[src/rtl/ahb_ap_burst_if.sv]
// Bundle of the AFT-side FIFO and bus signals used by the AHB access point.
// The master modport is the access point; slave is the FIFO/bus environment.
interface ahb_ap_burst_if #(
  parameter int unsigned ADDR_W = 32
);
  logic [40:0]       rdata_fifo1;
  logic              rempty;
  logic              rinc;
  logic [33:0]       wdata_fifo2;
  logic              wfull;
  logic              winc;
  logic              ren;
  logic              wen;
  logic [ADDR_W-1:0] addr_aft;
  logic [31:0]       wdata_aft;
  logic [3:0]        byte_en;
  logic              busy;
  logic [31:0]       rdata_aft;
  logic              error;
  logic              ap_active;
  logic              proto_err;

  modport master (
    input  rdata_fifo1, rempty, wfull, busy, rdata_aft, error,
    output rinc, wdata_fifo2, winc, ren, wen, addr_aft, wdata_aft, byte_en, ap_active, proto_err
  );

  modport slave (
    output rdata_fifo1, rempty, wfull, busy, rdata_aft, error,
    input  rinc, wdata_fifo2, winc, ren, wen, addr_aft, wdata_aft, byte_en, ap_active, proto_err
  );
endinterface

[src/rtl/ahb_ap_burst.sv]
// AHB access point for the AFT domain: pops setup/data command words, runs single or
// incrementing-burst bus transfers and pushes read data / write status to the response FIFO.
module ahb_ap_burst #(
  parameter int unsigned ADDR_W   = 32,
  parameter int unsigned CNT_W    = 5,
  parameter bit          AUTO_INC = 1'b1,
  parameter bit          WRAP_KB  = 1'b1
) (
  input logic            AFT_CLK,
  input logic            TRST,
  ahb_ap_burst_if.master bus
);

  typedef enum logic [2:0] {StIdle, StWdata, StXfer, StResp, StDrain} state_e;

  state_e            state;
  logic [ADDR_W-1:0] addr;
  logic [1:0]        size;
  logic [CNT_W-1:0]  left;
  logic              rw;
  logic              err;
  logic              perr;
  logic [31:0]       wdata;
  logic [31:0]       rdata;

  logic              cmd_sel;
  logic [1:0]        cmd_size;
  logic [CNT_W-1:0]  cmd_cnt;
  logic              cmd_rw;
  logic [ADDR_W-1:0] cmd_addr;
  logic [31:0]       cmd_payload;
  logic              last;
  logic [ADDR_W-1:0] addr_out;

  assign cmd_rw      = bus.rdata_fifo1[0];
  assign cmd_cnt     = bus.rdata_fifo1[1 +: CNT_W];
  assign cmd_size    = bus.rdata_fifo1[7:6];
  assign cmd_sel     = bus.rdata_fifo1[8];
  assign cmd_payload = bus.rdata_fifo1[40:9];
  assign cmd_addr    = cmd_payload[ADDR_W-1:0];

  // A write with an error still closes the burst even if beats remain.
  assign last = (left == '0) || err;

  // Step by the transfer size; with WRAP_KB the upper address bits never change.
  function automatic logic [ADDR_W-1:0] next_addr(input logic [ADDR_W-1:0] a,
                                                  input logic [1:0] sz);
    logic [2:0]        step;
    logic [ADDR_W-1:0] sum;
    step = (sz == 2'b00) ? 3'd1 : (sz == 2'b01) ? 3'd2 : 3'd4;
    sum  = a + ADDR_W'(step);
    if (WRAP_KB) sum = {a[ADDR_W-1:10], sum[9:0]};
    return AUTO_INC ? sum : a;
  endfunction

  // Force natural alignment on the bus address for half and word transfers.
  always_comb begin
    addr_out = addr;
    if (size[1]) addr_out[1:0] = 2'b00;
    else if (size[0]) addr_out[0] = 1'b0;
  end

  // Byte-lane decode from the unaligned beat address; lanes are quiet outside XFER.
  always_comb begin
    bus.byte_en = 4'b0000;
    if (state == StXfer) begin
      if (size[1]) bus.byte_en = 4'b1111;
      else if (size[0]) bus.byte_en = addr[1] ? 4'b1100 : 4'b0011;
      else bus.byte_en = 4'b0001 << addr[1:0];
    end
  end

  assign bus.ren         = (state == StXfer) && !rw;
  assign bus.wen         = (state == StXfer) && rw;
  assign bus.addr_aft    = addr_out;
  assign bus.wdata_aft   = wdata;
  assign bus.ap_active   = (state != StIdle);
  assign bus.proto_err   = perr;
  assign bus.winc        = (state == StResp) && !bus.wfull;
  assign bus.wdata_fifo2 = (state == StResp) ? {err, last, rw ? 32'h0 : rdata} : 34'h0;
  // Setups are only ever popped in IDLE; WDATA and DRAIN pop data words only.
  assign bus.rinc        = !bus.rempty &&
                           ((state == StIdle) ||
                            (((state == StWdata) || (state == StDrain)) && !cmd_sel));

  // Command sequencing, beat bookkeeping and sticky protocol error.
  always_ff @(posedge AFT_CLK or posedge TRST) begin
    if (TRST) begin
      state <= StIdle;
      addr  <= '0;
      size  <= '0;
      left  <= '0;
      rw    <= 1'b0;
      err   <= 1'b0;
      perr  <= 1'b0;
      wdata <= '0;
      rdata <= '0;
    end else begin
      unique case (state)
        StIdle: begin
          if (!bus.rempty) begin
            if (cmd_sel) begin
              addr  <= cmd_addr;
              size  <= cmd_size;
              left  <= cmd_cnt;
              rw    <= cmd_rw;
              err   <= 1'b0;
              state <= cmd_rw ? StWdata : StXfer;
            end else begin
              perr <= 1'b1;
            end
          end
        end
        StWdata: begin
          if (!bus.rempty) begin
            if (!cmd_sel) begin
              wdata <= cmd_payload;
              state <= StXfer;
            end else begin
              // Leave the setup in the FIFO so IDLE picks it up next.
              perr  <= 1'b1;
              err   <= 1'b0;
              state <= StIdle;
            end
          end
        end
        StXfer: begin
          if (!bus.busy) begin
            err <= err | bus.error;
            if (!rw) begin
              rdata <= bus.rdata_aft;
              state <= StResp;
            end else if (bus.error || (left == '0)) begin
              state <= StResp;
            end else begin
              left  <= left - CNT_W'(1);
              addr  <= next_addr(addr, size);
              state <= StWdata;
            end
          end
        end
        StResp: begin
          if (!bus.wfull) begin
            if (!rw && !last) begin
              left  <= left - CNT_W'(1);
              addr  <= next_addr(addr, size);
              state <= StXfer;
            end else if (rw && err && (left != '0)) begin
              state <= StDrain;
            end else begin
              err   <= 1'b0;
              state <= StIdle;
            end
          end
        end
        StDrain: begin
          if (!bus.rempty) begin
            if (!cmd_sel) begin
              left <= left - CNT_W'(1);
              if (left == CNT_W'(1)) state <= StIdle;
            end else begin
              perr  <= 1'b1;
              state <= StIdle;
            end
          end
        end
        default: state <= StIdle;
      endcase
    end
  end

endmodule

[src/flat_wrapper.sv]
// flat-port wrapper written by rule: the top's interface ports become plain ports
module ahb_ap_burst_flat 
#(
  parameter int unsigned ADDR_W   = 32,
  parameter int unsigned CNT_W    = 5,
  parameter bit          AUTO_INC = 1'b1,
  parameter bit          WRAP_KB  = 1'b1
)
  (AFT_CLK, TRST, bus_rdata_fifo1, bus_rempty, bus_wfull, bus_busy, bus_rdata_aft, bus_error, bus_rinc, bus_wdata_fifo2, bus_winc, bus_ren, bus_wen, bus_addr_aft, bus_wdata_aft, bus_byte_en, bus_ap_active, bus_proto_err);
  ahb_ap_burst_if #(.ADDR_W(ADDR_W)) bus_i ();
  input logic AFT_CLK;
  input logic TRST;
  input wire logic [$bits(bus_i.rdata_fifo1)-1:0] bus_rdata_fifo1;
  input wire logic [$bits(bus_i.rempty)-1:0] bus_rempty;
  input wire logic [$bits(bus_i.wfull)-1:0] bus_wfull;
  input wire logic [$bits(bus_i.busy)-1:0] bus_busy;
  input wire logic [$bits(bus_i.rdata_aft)-1:0] bus_rdata_aft;
  input wire logic [$bits(bus_i.error)-1:0] bus_error;
  output wire logic [$bits(bus_i.rinc)-1:0] bus_rinc;
  output wire logic [$bits(bus_i.wdata_fifo2)-1:0] bus_wdata_fifo2;
  output wire logic [$bits(bus_i.winc)-1:0] bus_winc;
  output wire logic [$bits(bus_i.ren)-1:0] bus_ren;
  output wire logic [$bits(bus_i.wen)-1:0] bus_wen;
  output wire logic [$bits(bus_i.addr_aft)-1:0] bus_addr_aft;
  output wire logic [$bits(bus_i.wdata_aft)-1:0] bus_wdata_aft;
  output wire logic [$bits(bus_i.byte_en)-1:0] bus_byte_en;
  output wire logic [$bits(bus_i.ap_active)-1:0] bus_ap_active;
  output wire logic [$bits(bus_i.proto_err)-1:0] bus_proto_err;
  assign bus_i.rdata_fifo1 = bus_rdata_fifo1;
  assign bus_i.rempty = bus_rempty;
  assign bus_i.wfull = bus_wfull;
  assign bus_i.busy = bus_busy;
  assign bus_i.rdata_aft = bus_rdata_aft;
  assign bus_i.error = bus_error;
  assign bus_rinc = bus_i.rinc;
  assign bus_wdata_fifo2 = bus_i.wdata_fifo2;
  assign bus_winc = bus_i.winc;
  assign bus_ren = bus_i.ren;
  assign bus_wen = bus_i.wen;
  assign bus_addr_aft = bus_i.addr_aft;
  assign bus_wdata_aft = bus_i.wdata_aft;
  assign bus_byte_en = bus_i.byte_en;
  assign bus_ap_active = bus_i.ap_active;
  assign bus_proto_err = bus_i.proto_err;
  ahb_ap_burst #(.ADDR_W(ADDR_W), .CNT_W(CNT_W), .AUTO_INC(AUTO_INC), .WRAP_KB(WRAP_KB)) u_core (.AFT_CLK(AFT_CLK), .TRST(TRST), .bus(bus_i));
endmodule
[config.mk]
export PLATFORM = ihp-sg13g2
export DESIGN_NAME = ahb_ap_burst_flat
export DESIGN_NICKNAME = d
export VERILOG_FILES = /design/src/rtl/ahb_ap_burst_if.sv /design/src/rtl/ahb_ap_burst.sv /design/src/flat_wrapper.sv
export SDC_FILE = /design/constraint.sdc
export NUM_CORES = 1
export LEC_CHECK = 0
export BUFFER_PORTS_ARGS = -buffer_cell sg13g2_buf_2
export CAP_MARGIN = 25
export CORE_UTILIZATION = 47
export DETAILED_ROUTE_END_ITERATION = 10
export PLACE_DENSITY_LB_ADDON = 0.12
export SETUP_SLACK_MARGIN = 0.1
export SYNTH_ARGS = -nofsm -noshare
export SYNTH_HDL_FRONTEND = slang
export SYNTH_SLANG_ARGS = --single-unit
[constraint.sdc]
create_clock -name AFT_CLK -period 2.3 [get_ports AFT_CLK]
set_input_delay 0.115 -clock AFT_CLK [delete_from_list [all_inputs] [get_ports AFT_CLK]]
set_output_delay 0.115 -clock AFT_CLK [all_outputs]
set_load 0.01 [all_outputs]
==> flow_summary.yaml, run 1 <==
timing:
  setup_viol: 0
  tns_ns: 0
  rsz0062_at_grt: "no"
  fin_crit_sh_pct: 84.10
  layout_min_cycle_time_ns: 1.934
  max_freq_mhz: 517.0
  finClkSkew_ns: 0.008736
  hold_violations: 0
  drv_fanout: 1
  slew_headroom_pct: 81.96
  drv_slew: 0
  worst_pin_slew_ns: 0.4525
worst_hold_path:
  min_to: "u_core.rdata[21]$_DFFE_PP0P_"
  hp-start: "bus_rdata_aft[21]"
  hold_depth: 2
  min_path_type: "in2reg"
synth:
  synth_seq_area_share_pct: 53.40
  synth_flop_cell: "dfrbpq_1"
  syn_nets: 631
  synth_cells: 552
  synth_warnings: 1
  yosys_register_bits: 109
  syn_area_mm2: 0.01000
  avgSynthCellArea_um2: 18.12
  ys_types: 32
critical_path:
  crit_required_ns: 2.18
  crit_buf_inv: 4
  crit_family: "simple AND/OR/NAND/NOR gates"
  worst_r2r_path_depth: 8
  crit_fanout: 7
  crit_slowest_cell: "nor2b_1"
  start_kind: "flop"
  reg2reg_slack_ns: 0.73
  cp-end-kind: "output pin"
  rr_startpoint: "u_core.state[1]$_DFFE_PP0P_"
  crit_chain: "nor2b_1, nand2_1, nor2_2, buf_1, buf_2, buf_1, and2_1, buf_2"
  reg2reg_to: "u_core.addr[4]$_DFFE_PP0P_"
  cp.arrival_ns: 1.82
  slowest_delay_ns: 0.29
  worstSetupPathType: "reg2out"
route:
  drt_wl_total_um: 22310
  vias: 4623
  post-route-drc-count: 0
  wl_per_cell_um: 28.28
  ant_nets: 0
  first_pass_iters: 4
  avgViaCountPerCell: 5.859
  drtIter0Drc: 339
clock_tree:
  clockBufferDepth: 2
  cts-root-buf: "buf_8"
  numClockSinks: 109
  ctsResizeCount: 0
  cts-buffers-inserted: 17
  cts_tree: "built"
  cts_setup_buffers: 0
  clkTransAtPathRegs_ns: 0.03
  htree_levels: 4
  clock_latency_ns: 0.30
global_route:
  grtUsagemetal3_pct: 13.67
  busiest_layer: "Metal2"
  grt_pass1_vias: 4923
  track_usage_pct: 9.101
  grt_max_degree: 17
  grt_util_metal2_pct: 23.92
  grt_pass1_wl_um: 34510
  overflow: 0
  grtUsagemetal4_pct: 0
  grt_antenna_before_repair: 0
floorplanning:
  io_pins: 187
  coreArea_mm2: 0.02089
  core.rowCount: 38
  start_util_pct: 47.87
  dieWidth_um: 180.9
  taps: 0
  die-area_mm2: 0.03271
  die_y_um: 180.9
final_layout:
  design_area_mm2: 0.01287
  syn_to_final_growth_pct: 28.72
  layout.nets: 867
  layout-drive-gt1-share_pct: 26.49
  n_antenna_cell: 0
  layout_commonest_cell: "buf_2"
  most-common-layout-cells: "buf_2, dfrbpq_1, mux2_1"
pwr:
  power.internal_w: 0.006039
  clkPwrFrac_pct: 19.2
  power_frac_seq_pct: 50.5
  switching_share_pct: 26.21
  combPwrFrac_pct: 30.3
  switching_power_w: 0.002145
  p_leak_nw: 600.7
  p_per_area_mw_per_mm2: 635.7
  ir_worst_vdd_mv: 5.244
status:
  violations: "fanout limit"
  status: "complete, but fails checks"
run:
  maxCapViolCount: 0
placed_design:
  hpwlAfterDp_um: 17500
  routabilityCongestion: 0.5659
  placed_area_mm2: 0.01147
  io_buffers: 186
-- Yosys cell counts (7+ instances only) --
| cell type | n | area share [%] |
|---|---|---|
| mux2_1 | 70 | 13 |
| buf_2 | 25 | 2.3 |
| o21ai_1 | 49 | 4.4 |
| buf_1 | 36 | 2.6 |
| dfrbpq_1 | 109 | 53 |
| nor2_1 | 16 | 1.2 |
| inv_1 | 41 | 2.2 |
| and3_1 | 7 | 0.89 |
| and2_1 | 40 | 3.6 |
| nand2_1 | 18 | 1.3 |
| nand3_1 | 39 | 3.5 |
| nand2b_1 | 8 | 0.73 |
| a21oi_1 | 16 | 1.5 |
| nor2b_1 | 7 | 0.64 |
| a22oi_1 | 12 | 1.3 |
| nor3_1 | 9 | 0.82 |
| a21o_1 | 12 | 1.5 |
-- power groups by stage --
stage | combinational (W) | sequential, W | clock [W]
2_1_floorplan | 0.00168 | 0.00409 | 0
3_3_place_gp | 0.00241 | 0.00414 | 0
3_5_place_dp | 0.00244 | 0.00415 | 0
4_1_cts | 0.00249 | 0.00414 | 0.00160
5_1_grt | 0.00273 | 0.00421 | 0.00166
6_report | 0.00248 | 0.00413 | 0.00157
-- flip-flops by register name, indices dropped and copies added, names as in the netlist --
| signal | count |
|---|---|
| u_core.left | 5 |
| u_core.addr | 32 |
| u_core.rw | 1 |
| u_core.state | 3 |
| u_core.err | 1 |
| u_core.bus.wdata_aft | 32 |
| u_core.rdata | 32 |
| u_core.bus.proto_err | 1 |
| u_core.size | 2 |
-- worst max path at each step --
stage | start | depth (start not counted) | end | slack, ns
2_1_floorplan | TRST | 1 | u_core.addr[0]$_DFFE_PP0P_ | 0.11
3_3_place_gp | u_core.state[1]$_DFFE_PP0P_ | 8 | bus_wdata_fifo2[2] | 0.76
3_5_place_dp | u_core.state[1]$_DFFE_PP0P_ | 8 | bus_wdata_fifo2[2] | 0.68
4_1_cts | u_core.state[1]$_DFFE_PP0P_ | 8 | bus_wdata_fifo2[2] | 0.36
5_1_grt | u_core.state[1]$_DFFE_PP0P_ | 8 | bus_wdata_fifo2[2] | 0.20
6_report | u_core.state[1]$_DFFE_PP0P_ | 8 | bus_wdata_fifo2[2] | 0.37
-- kinds of logic (layout without fill, tap and decap cells) --
group / after synthesis / count (layout) / synth area share [%]
xor+xnor: 1 / 1 / 0.1451
flops: 109 / 109 / 53.40
mux: 70 / 70 / 12.70
compound gates: 94 / 94 / 9.448
simple gates: 168 / 168 / 15.46
buf+inv: 110 / 347 / 8.854
-- stage by stage --
stage                     hold slack [ns]  setup slack (ns)  util (%)  cells  power (W)
after detailed placement           0.2880            0.6752     54.91    730   0.006592
after global routing             0.002339            0.2048     61.62    789   0.008601
after global placement             0.2862            0.7592     54.91    730   0.006547
after CTS                        0.007017            0.3580     61.62    789   0.008230
final                             0.01795            0.3657     61.62    789   0.008184
after floorplan                    0.2106            0.1052         -    552   0.005774
-- area by class of cell --
class,instances,area [um2]
repair buffers,286,2769
multi-input cells,333,3776
flip-flops and latches,109,5340
inverters,41,223.2
fillers,1049,8018
clock buffers,17,749.3
clock inverters,3,16.33
-- per-layer routing --
| metal | vias up | part of all wire (%) | wire [um] |
|---|---|---|---|
| Metal1 | 2411 | - | - |
| Metal2 | 2133 | 56 | 12520 |
| Metal3 | 77 | 42 | 9476 |
| Metal4 | 2 | 1.4 | 304 |
| Metal5 | - | 0.018 | 4 |
-- repair_timing --
action	in CTS	in global routing
hold buffers	39	0
endpoints found under the setup margin	0	0
endpoints found under the hold margin	49	0
Note: power is estimated with default switching activity, not from simulation.
==> run 2: changes to the inputs <==
--- a/config.mk
+++ b/config.mk
@@ -5,6 +5,7 @@
 export SDC_FILE = /design/constraint.sdc
 export NUM_CORES = 1
 export LEC_CHECK = 0
+export ABC_AREA = 1
 export BUFFER_PORTS_ARGS = -buffer_cell sg13g2_buf_2
 export CAP_MARGIN = 25
 export CORE_UTILIZATION = 47
==> constraint.sdc (replaced) <==
create_clock -name AFT_CLK -period 1.7 [get_ports AFT_CLK]
set_input_delay 0.085 -clock AFT_CLK [delete_from_list [all_inputs] [get_ports AFT_CLK]]
set_output_delay 0.085 -clock AFT_CLK [all_outputs]
set_load 0.01 [all_outputs]
==> run 2 against run 1 <==
Against the previous run: the run still ends with fanout limit unresolved; power up 39%; non-clock buffer count increased by 26; routed wire length fell by 1.3%; worst hold slack worse by 0.0051 ns; critical endpoint is now bus_wdata_fifo2[8]; highest routed layer is now Metal4.
==> flow_summary.yaml, run 2 <==
clock_tree:
  cts_tree: "built"
  clkTransAtPathRegs_ns: 0.03
  numClockSinks: 109
  cts-root-buf: "buf_8"
  cts-buffers-inserted: 17
  clockBufferDepth: 2
  clock_latency_ns: 0.30
  htree_levels: 4
placed_design:
  dpl_worst_slack_ns: 0.1229
  routabilityCongestion: 0.6049
  hpwlAfterDp_um: 16540
  placed_area_mm2: 0.01112
  io_buffers: 186
status:
  status: "complete, but fails checks"
  violations: "fanout limit"
floorplanning:
  io_pins: 187
  die_y_um: 177.4
  dieWidth_um: 177.4
  taps: 0
  die-area_mm2: 0.03148
  core.rowCount: 37
  coreArea_mm2: 0.01987
  start_util_pct: 47.98
synth:
  avgSynthCellArea_um2: 17.27
  ys_types: 29
  syn_area_mm2: 0.009535
  synth_top_cell_by_area: "dfrbpq_1"
  synth_most_common_cell: "dfrbpq_1"
  synth.top_cell.area_share_pct: 56.00
  synthTopCellsByArea: "dfrbpq_1, mux2_1, o21ai_1"
  yosys_register_bits: 109
  synth_cells: 552
  syn_nets: 631
  synth_seq_area_share_pct: 56.00
  synth_flop_cell: "dfrbpq_1"
  ys_top_cells_by_count: "dfrbpq_1, inv_1, mux2_1, o21ai_1, nand2_1"
  synth_warnings: 1
timing:
  hold_slack_ns: 0.01283
  tns_ns: 0
  worst_pin_slew_ns: 0.2608
  slew_headroom_pct: 89.60
  setup_viol: 0
  rsz0062_at_grt: "no"
  finClkSkew_ns: 0.003491
  hold_violations: 0
  drv_fanout: 1
  drv_slew: 0
  max_freq_mhz: 680.2
  setup_slack_ns: 0.2298
  layout_min_cycle_time_ns: 1.470
  fin_crit_sh_pct: 86.48
route:
  vias: 4516
  ant_nets: 0
  drt_wl_total_um: 22020
  avgViaCountPerCell: 5.454
  first_pass_iters: 4
  post-route-drc-count: 0
  drtIter0Drc: 162
  wl_per_cell_um: 26.59
critical_path:
  crit_required_ns: 1.62
  crit_chain: "inv_4, nand2_2, inv_4, nand2_2, nor2_2, inv_4, buf_2, buf_2, nor2b_1, buf_2"
  cp.arrival_ns: 1.39
  crit_family: "buffers and inverters"
  worstSetupPathType: "reg2out"
  crit_fanout: 8
  cp-end-kind: "output pin"
  crit_buf_inv: 6
  crit_slowest_cell: "dfrbpq_2"
  slowest_delay_ns: 0.21
  start_kind: "flop"
global_route:
  grt_antenna_before_repair: 0
  grt_pass1_vias: 4876
  track_usage_pct: 9.363
  grt_max_degree: 17
  overflow: 0
  grt_pass1_wl_um: 33570
run:
  maxCapViolCount: 0
worst_hold_path:
  min_path_type: "in2reg"
final_layout:
  n_antenna_cell: 0
  design_area_mm2: 0.01310
  most-common-layout-cells: "buf_2, dfrbpq_1, dlygate4sd3_1"
  layout-drive-gt1-share_pct: 29.23
  syn_to_final_growth_pct: 37.37
  layout.nets: 906
  postLayoutCoreUtil_pct: 65.91
  layout_commonest_cell: "buf_2"
pwr:
  p_per_area_mw_per_mm2: 871.0
  p_leak_nw: 537.9
  ir_worst_vdd_mv: 13.77
## run 2: final timing paths
kind	start	to	slack (ns)	cells after the start
max in group asynchronous	TRST	u_core.bus.wdata_aft[25]$_DFFE_PP0P_	1.04	5
setup reg to reg	u_core.state[2]$_DFFE_PP0P_	u_core.rdata[2]$_DFFE_PP0P_	0.25	9
hold reg to reg	u_core.bus.wdata_aft[20]$_DFFE_PP0P_	u_core.bus.wdata_aft[20]$_DFFE_PP0P_	0.29	2
setup / recovery	u_core.state[2]$_DFFE_PP0P_	bus_wdata_fifo2[8]	0.23	10
hold / removal	bus_rdata_fifo1[19]	u_core.bus.wdata_aft[10]$_DFFE_PP0P_	0.01	2
min in group asynchronous	TRST	u_core.addr[0]$_DFFE_PP0P_	0.07	2
## run 2: repair_timing
| item | CTS | global route |
|---|---|---|
| setup buffers | 2 | 4 |
| endpoints found under the hold margin | 84 | 0 |
| hold buffers | 70 | 0 |
| endpoints found under the setup margin | 28 | 44 |
| pin swaps | 0 | 1 |
| resized for setup | 2 | 7 |
## run 2: metrics by stage
step | std cells | power (W)
3_5_place_dp | 732 | 0.009136
4_1_cts | 824 | 0.01142
3_3_place_gp | 732 | 0.009045
6_report | 828 | 0.01141
5_1_grt | 828 | 0.01202
2_1_floorplan | 552 | 0.007908
## run 2: cell type report
| type | instances | area [um2] |
|---|---|---|
| fill | 947 | 6773 |
| inverter | 65 | 384.7 |
| clock buffer | 17 | 749.3 |
| sequential | 109 | 5343 |
| clock inverter | 3 | 16.33 |
| multi-input combinational | 322 | 3357 |
| timing repair buffer | 312 | 3248 |
## run 2: logic make-up (layout without fill, tap and decap cells)
kind of cell              after synthesis  in the layout  synth area share (%)
and+or+nand+nor                       177            177                 15.81
muxes                                  52             52                 9.895
xor gates and xnor gates                3              3                0.4567
buffers and inverters                 121            397                 8.925
DFF                                   109            109                 56.00
AOI/OAI and AO/OA                      90             90                 8.905
## run 2: routing by layer
metal	global-route usage [%]	vias to the layer above	wire length (um)
Metal1	-	2401	-
Metal2	23.18	2061	11990
Metal3	15.09	54	9842
Metal4	0.01436	0	187
Metal5	0	-	0
## run 2: report_power, final
| group | total (W) | switching, W | internal (W) |
|---|---|---|---|
| clock | 0.00214 | 0.000725 | 0.00141 |
| combinational | 0.00360 | 0.00184 | 0.00176 |
| sequential | 0.00567 | 0.000499 | 0.00517 |
| total | 0.0114 | 0.00306 | 0.00835 |
## run 2: worst register-to-register path, stage delays in order (launching register included)
cell and delay (ns):
dfrbpq_2 0.21, inv_4 0.04, nand2_2 0.08, buf_1 0.12, nor2_2 0.13, inv_2 0.08
nor2_2 0.11, nand2b_2 0.16, buf_1 0.21, mux2_1 0.18
==> run 3: changes to the inputs <==
--- a/config.mk
+++ b/config.mk
@@ -10,8 +10,8 @@
 export CAP_MARGIN = 25
 export CORE_UTILIZATION = 47
 export DETAILED_ROUTE_END_ITERATION = 10
-export PLACE_DENSITY_LB_ADDON = 0.12
-export SETUP_SLACK_MARGIN = 0.1
+export PLACE_DENSITY = 0.83
+export SETUP_SLACK_MARGIN = 0.3
 export SYNTH_ARGS = -nofsm -noshare
 export SYNTH_HDL_FRONTEND = slang
 export SYNTH_SLANG_ARGS = --single-unit
==> run 3 against run 2 <==
Against the previous run: the run still ends with fanout limit unresolved; highest routed layer unchanged; via count increased by 6.4%; critical endpoint is now bus_wdata_fifo2[31]; clock power about the same; cell area increased by 0.87%; critical path type unchanged; sequential share of layout area decreased by 0.35 points; clock skew increased by 0.0040 ns.
==> flow_summary.yaml, run 3 (synthesized netlist as in run 2, its figures left out) <==
status:
  violations: "fanout limit"
  status: "complete, but fails checks"
critical_path:
  worstSetupPathType: "reg2out"
  cp.arrival_ns: 1.28
  slowest_delay_ns: 0.20
  worst_r2r_path_depth: 15
  crit_chain: "inv_4, nand2_2, inv_4, nand2_2, nor2_2, inv_4, buf_2, nor2b_1, buf_2"
  start_kind: "flop"
  path_common_cell: "inv_4"
  crit_fanout: 7
  crit_slowest_cell: "dfrbpq_2"
  cp-end-kind: "output pin"
  crit_required_ns: 1.62
  reg2reg_to: "u_core.addr[9]$_DFFE_PP0P_"
  reg2reg_slack_ns: 0.36
  rr_startpoint: "u_core.state[2]$_DFFE_PP0P_"
final_layout:
  layout-drive-gt1-share_pct: 31.15
  design_area_mm2: 0.01321
  most-common-layout-cells: "buf_2, dfrbpq_1, dlygate4sd3_1"
  layout.nets: 916
  n_antenna_cell: 0
  regArea_mm2: 0.005343
  multi_input_area_mm2: 0.003386
  nFillCells: 912
  layout_commonest_cell: "buf_2"
  syn_to_final_growth_pct: 38.57
timing:
  tns_ns: 0
  finClkSkew_ns: 0.007533
  setup_viol: 0
  hold_slack_ns: 0.008344
  drv_fanout: 1
  worst_pin_slew_ns: 0.2520
  rsz0062_at_grt: "yes"
  max_freq_mhz: 731.4
  drv_slew: 0
  setup_slack_ns: 0.3328
  layout_min_cycle_time_ns: 1.367
  hold_violations: 0
  fin_crit_sh_pct: 80.42
  slew_headroom_pct: 89.95
global_route:
  grt_pass1_wl_um: 35100
  track_usage_pct: 10.01
  grt_max_degree: 17
  overflow: 0
  grt_pass1_vias: 4828
  grt_antenna_before_repair: 0
floorplanning:
  coreArea_mm2: 0.01987
  die_y_um: 177.4
  core.rowCount: 37
  die-area_mm2: 0.03148
  dieWidth_um: 177.4
  start_util_pct: 47.98
  io_pins: 187
  taps: 0
pwr:
  ir_worst_vdd_mv: 12.22
  power.internal_w: 0.008510
  p_leak_nw: 540.8
  switching_power_w: 0.003204
  power_frac_seq_pct: 48.6
  clkPwrFrac_pct: 18.3
  p_per_area_mw_per_mm2: 886.6
  combPwrFrac_pct: 33.1
  p_total_w: 0.01171
  switching_share_pct: 27.35
route:
  vias: 4806
  post-route-drc-count: 0
  first_pass_iters: 5
  avgViaCountPerCell: 5.735
  ant_nets: 0
  drtIter0Drc: 206
  drt_wl_total_um: 23880
  wl_per_cell_um: 28.50
clock_tree:
  clockBufferDepth: 2
  cts-root-buf: "buf_8"
  cts-buffers-inserted: 17
  clkTransAtPathRegs_ns: 0.03
  cts_tree: "built"
  htree_levels: 4
  numClockSinks: 109
  clock_latency_ns: 0.30
worst_hold_path:
  min_path_type: "in2reg"
  min_to: "u_core.bus.wdata_aft[2]$_DFFE_PP0P_"
  hold_depth: 3
  hp-start: "bus_rdata_fifo1[11]"
placed_design:
  routabilityCongestion: 0.5685
  dpl_worst_slack_ns: 0.1919
  hpwlAfterDp_um: 17540
  placed_area_mm2: 0.01113
  io_buffers: 186
run:
  maxCapViolCount: 0
==> run 3: per-layer routing <==
metal	vias to the layer above	global-route usage (%)	wire [um]
Metal1	2427	-	-
Metal3	149	13.84	9209
Metal5	-	0	0
Metal2	2230	27.51	13650
Metal4	0	0.2585	1027
==> run 3: worst max path at each step <==
stage / start / end / slack (ns) / cells after the start
2_1_floorplan: TRST / u_core.addr[0]$_DFFE_PP0P_ / 0.45 / 1
3_3_place_gp: u_core.state[2]$_DFFE_PP0P_ / u_core.rdata[3]$_DFFE_PP0P_ / 0.27 / 8
3_5_place_dp: u_core.state[2]$_DFFE_PP0P_ / u_core.rdata[13]$_DFFE_PP0P_ / 0.19 / 8
4_1_cts: u_core.state[2]$_DFFE_PP0P_ / u_core.addr[3]$_DFFE_PP0P_ / 0.31 / 13
5_1_grt: u_core.state[2]$_DFFE_PP0P_ / u_core.addr[9]$_DFFE_PP0P_ / 0.26 / 15
6_report: u_core.state[2]$_DFFE_PP0P_ / bus_wdata_fifo2[31] / 0.33 / 9
==> run 3: critical path, delay by kind of cell (launching register included) <==
family	cells	cell delay [ns]
flip-flops	1	0.20
buffers and inverters	5	0.41
AND/OR/NAND/NOR	4	0.38
==> run 3: timing repair <==
item                                   in CTS  in global routing
hold buffers                               64                  0
resized for setup                          12                 21
setup buffers                               5                 16
setup endpoints to repair                  82                 89
gates cloned                                0                  0
pin swaps                                   1                  5
endpoints found under the hold margin      78                  0
==> run 3: area by class of cell <==
| cell class | count | area share, % |
|---|---|---|
| multi-input cells | 322 | 25.62 |
| inverters | 65 | 2.911 |
| clock buffers | 17 | 5.672 |
| repair buffers | 322 | 25.23 |
| flip-flops and latches | 109 | 40.44 |
| clock inverters | 3 | 0.1236 |
==> run 3: power by group through the flow <==
| stage | clock network, W | registers (W) | logic (W) |
|---|---|---|---|
| global placement | 0 | 0.00565 | 0.00336 |
| finish | 0.00214 | 0.00569 | 0.00388 |
| global route | 0.00226 | 0.00579 | 0.00425 |
| detailed placement | 0 | 0.00569 | 0.00349 |
| CTS | 0.00216 | 0.00568 | 0.00365 |
| floorplan | 0 | 0.00559 | 0.00232 |
==> run 3: stage by stage <==
| stage | utilization (%) | std cells |
|---|---|---|
| global route | 66.49 | 838 |
| detailed placement | 55.99 | 733 |
| global placement | 55.99 | 733 |
| floorplan | - | 552 |
| finish | 66.49 | 838 |
| CTS | 65.47 | 822 |
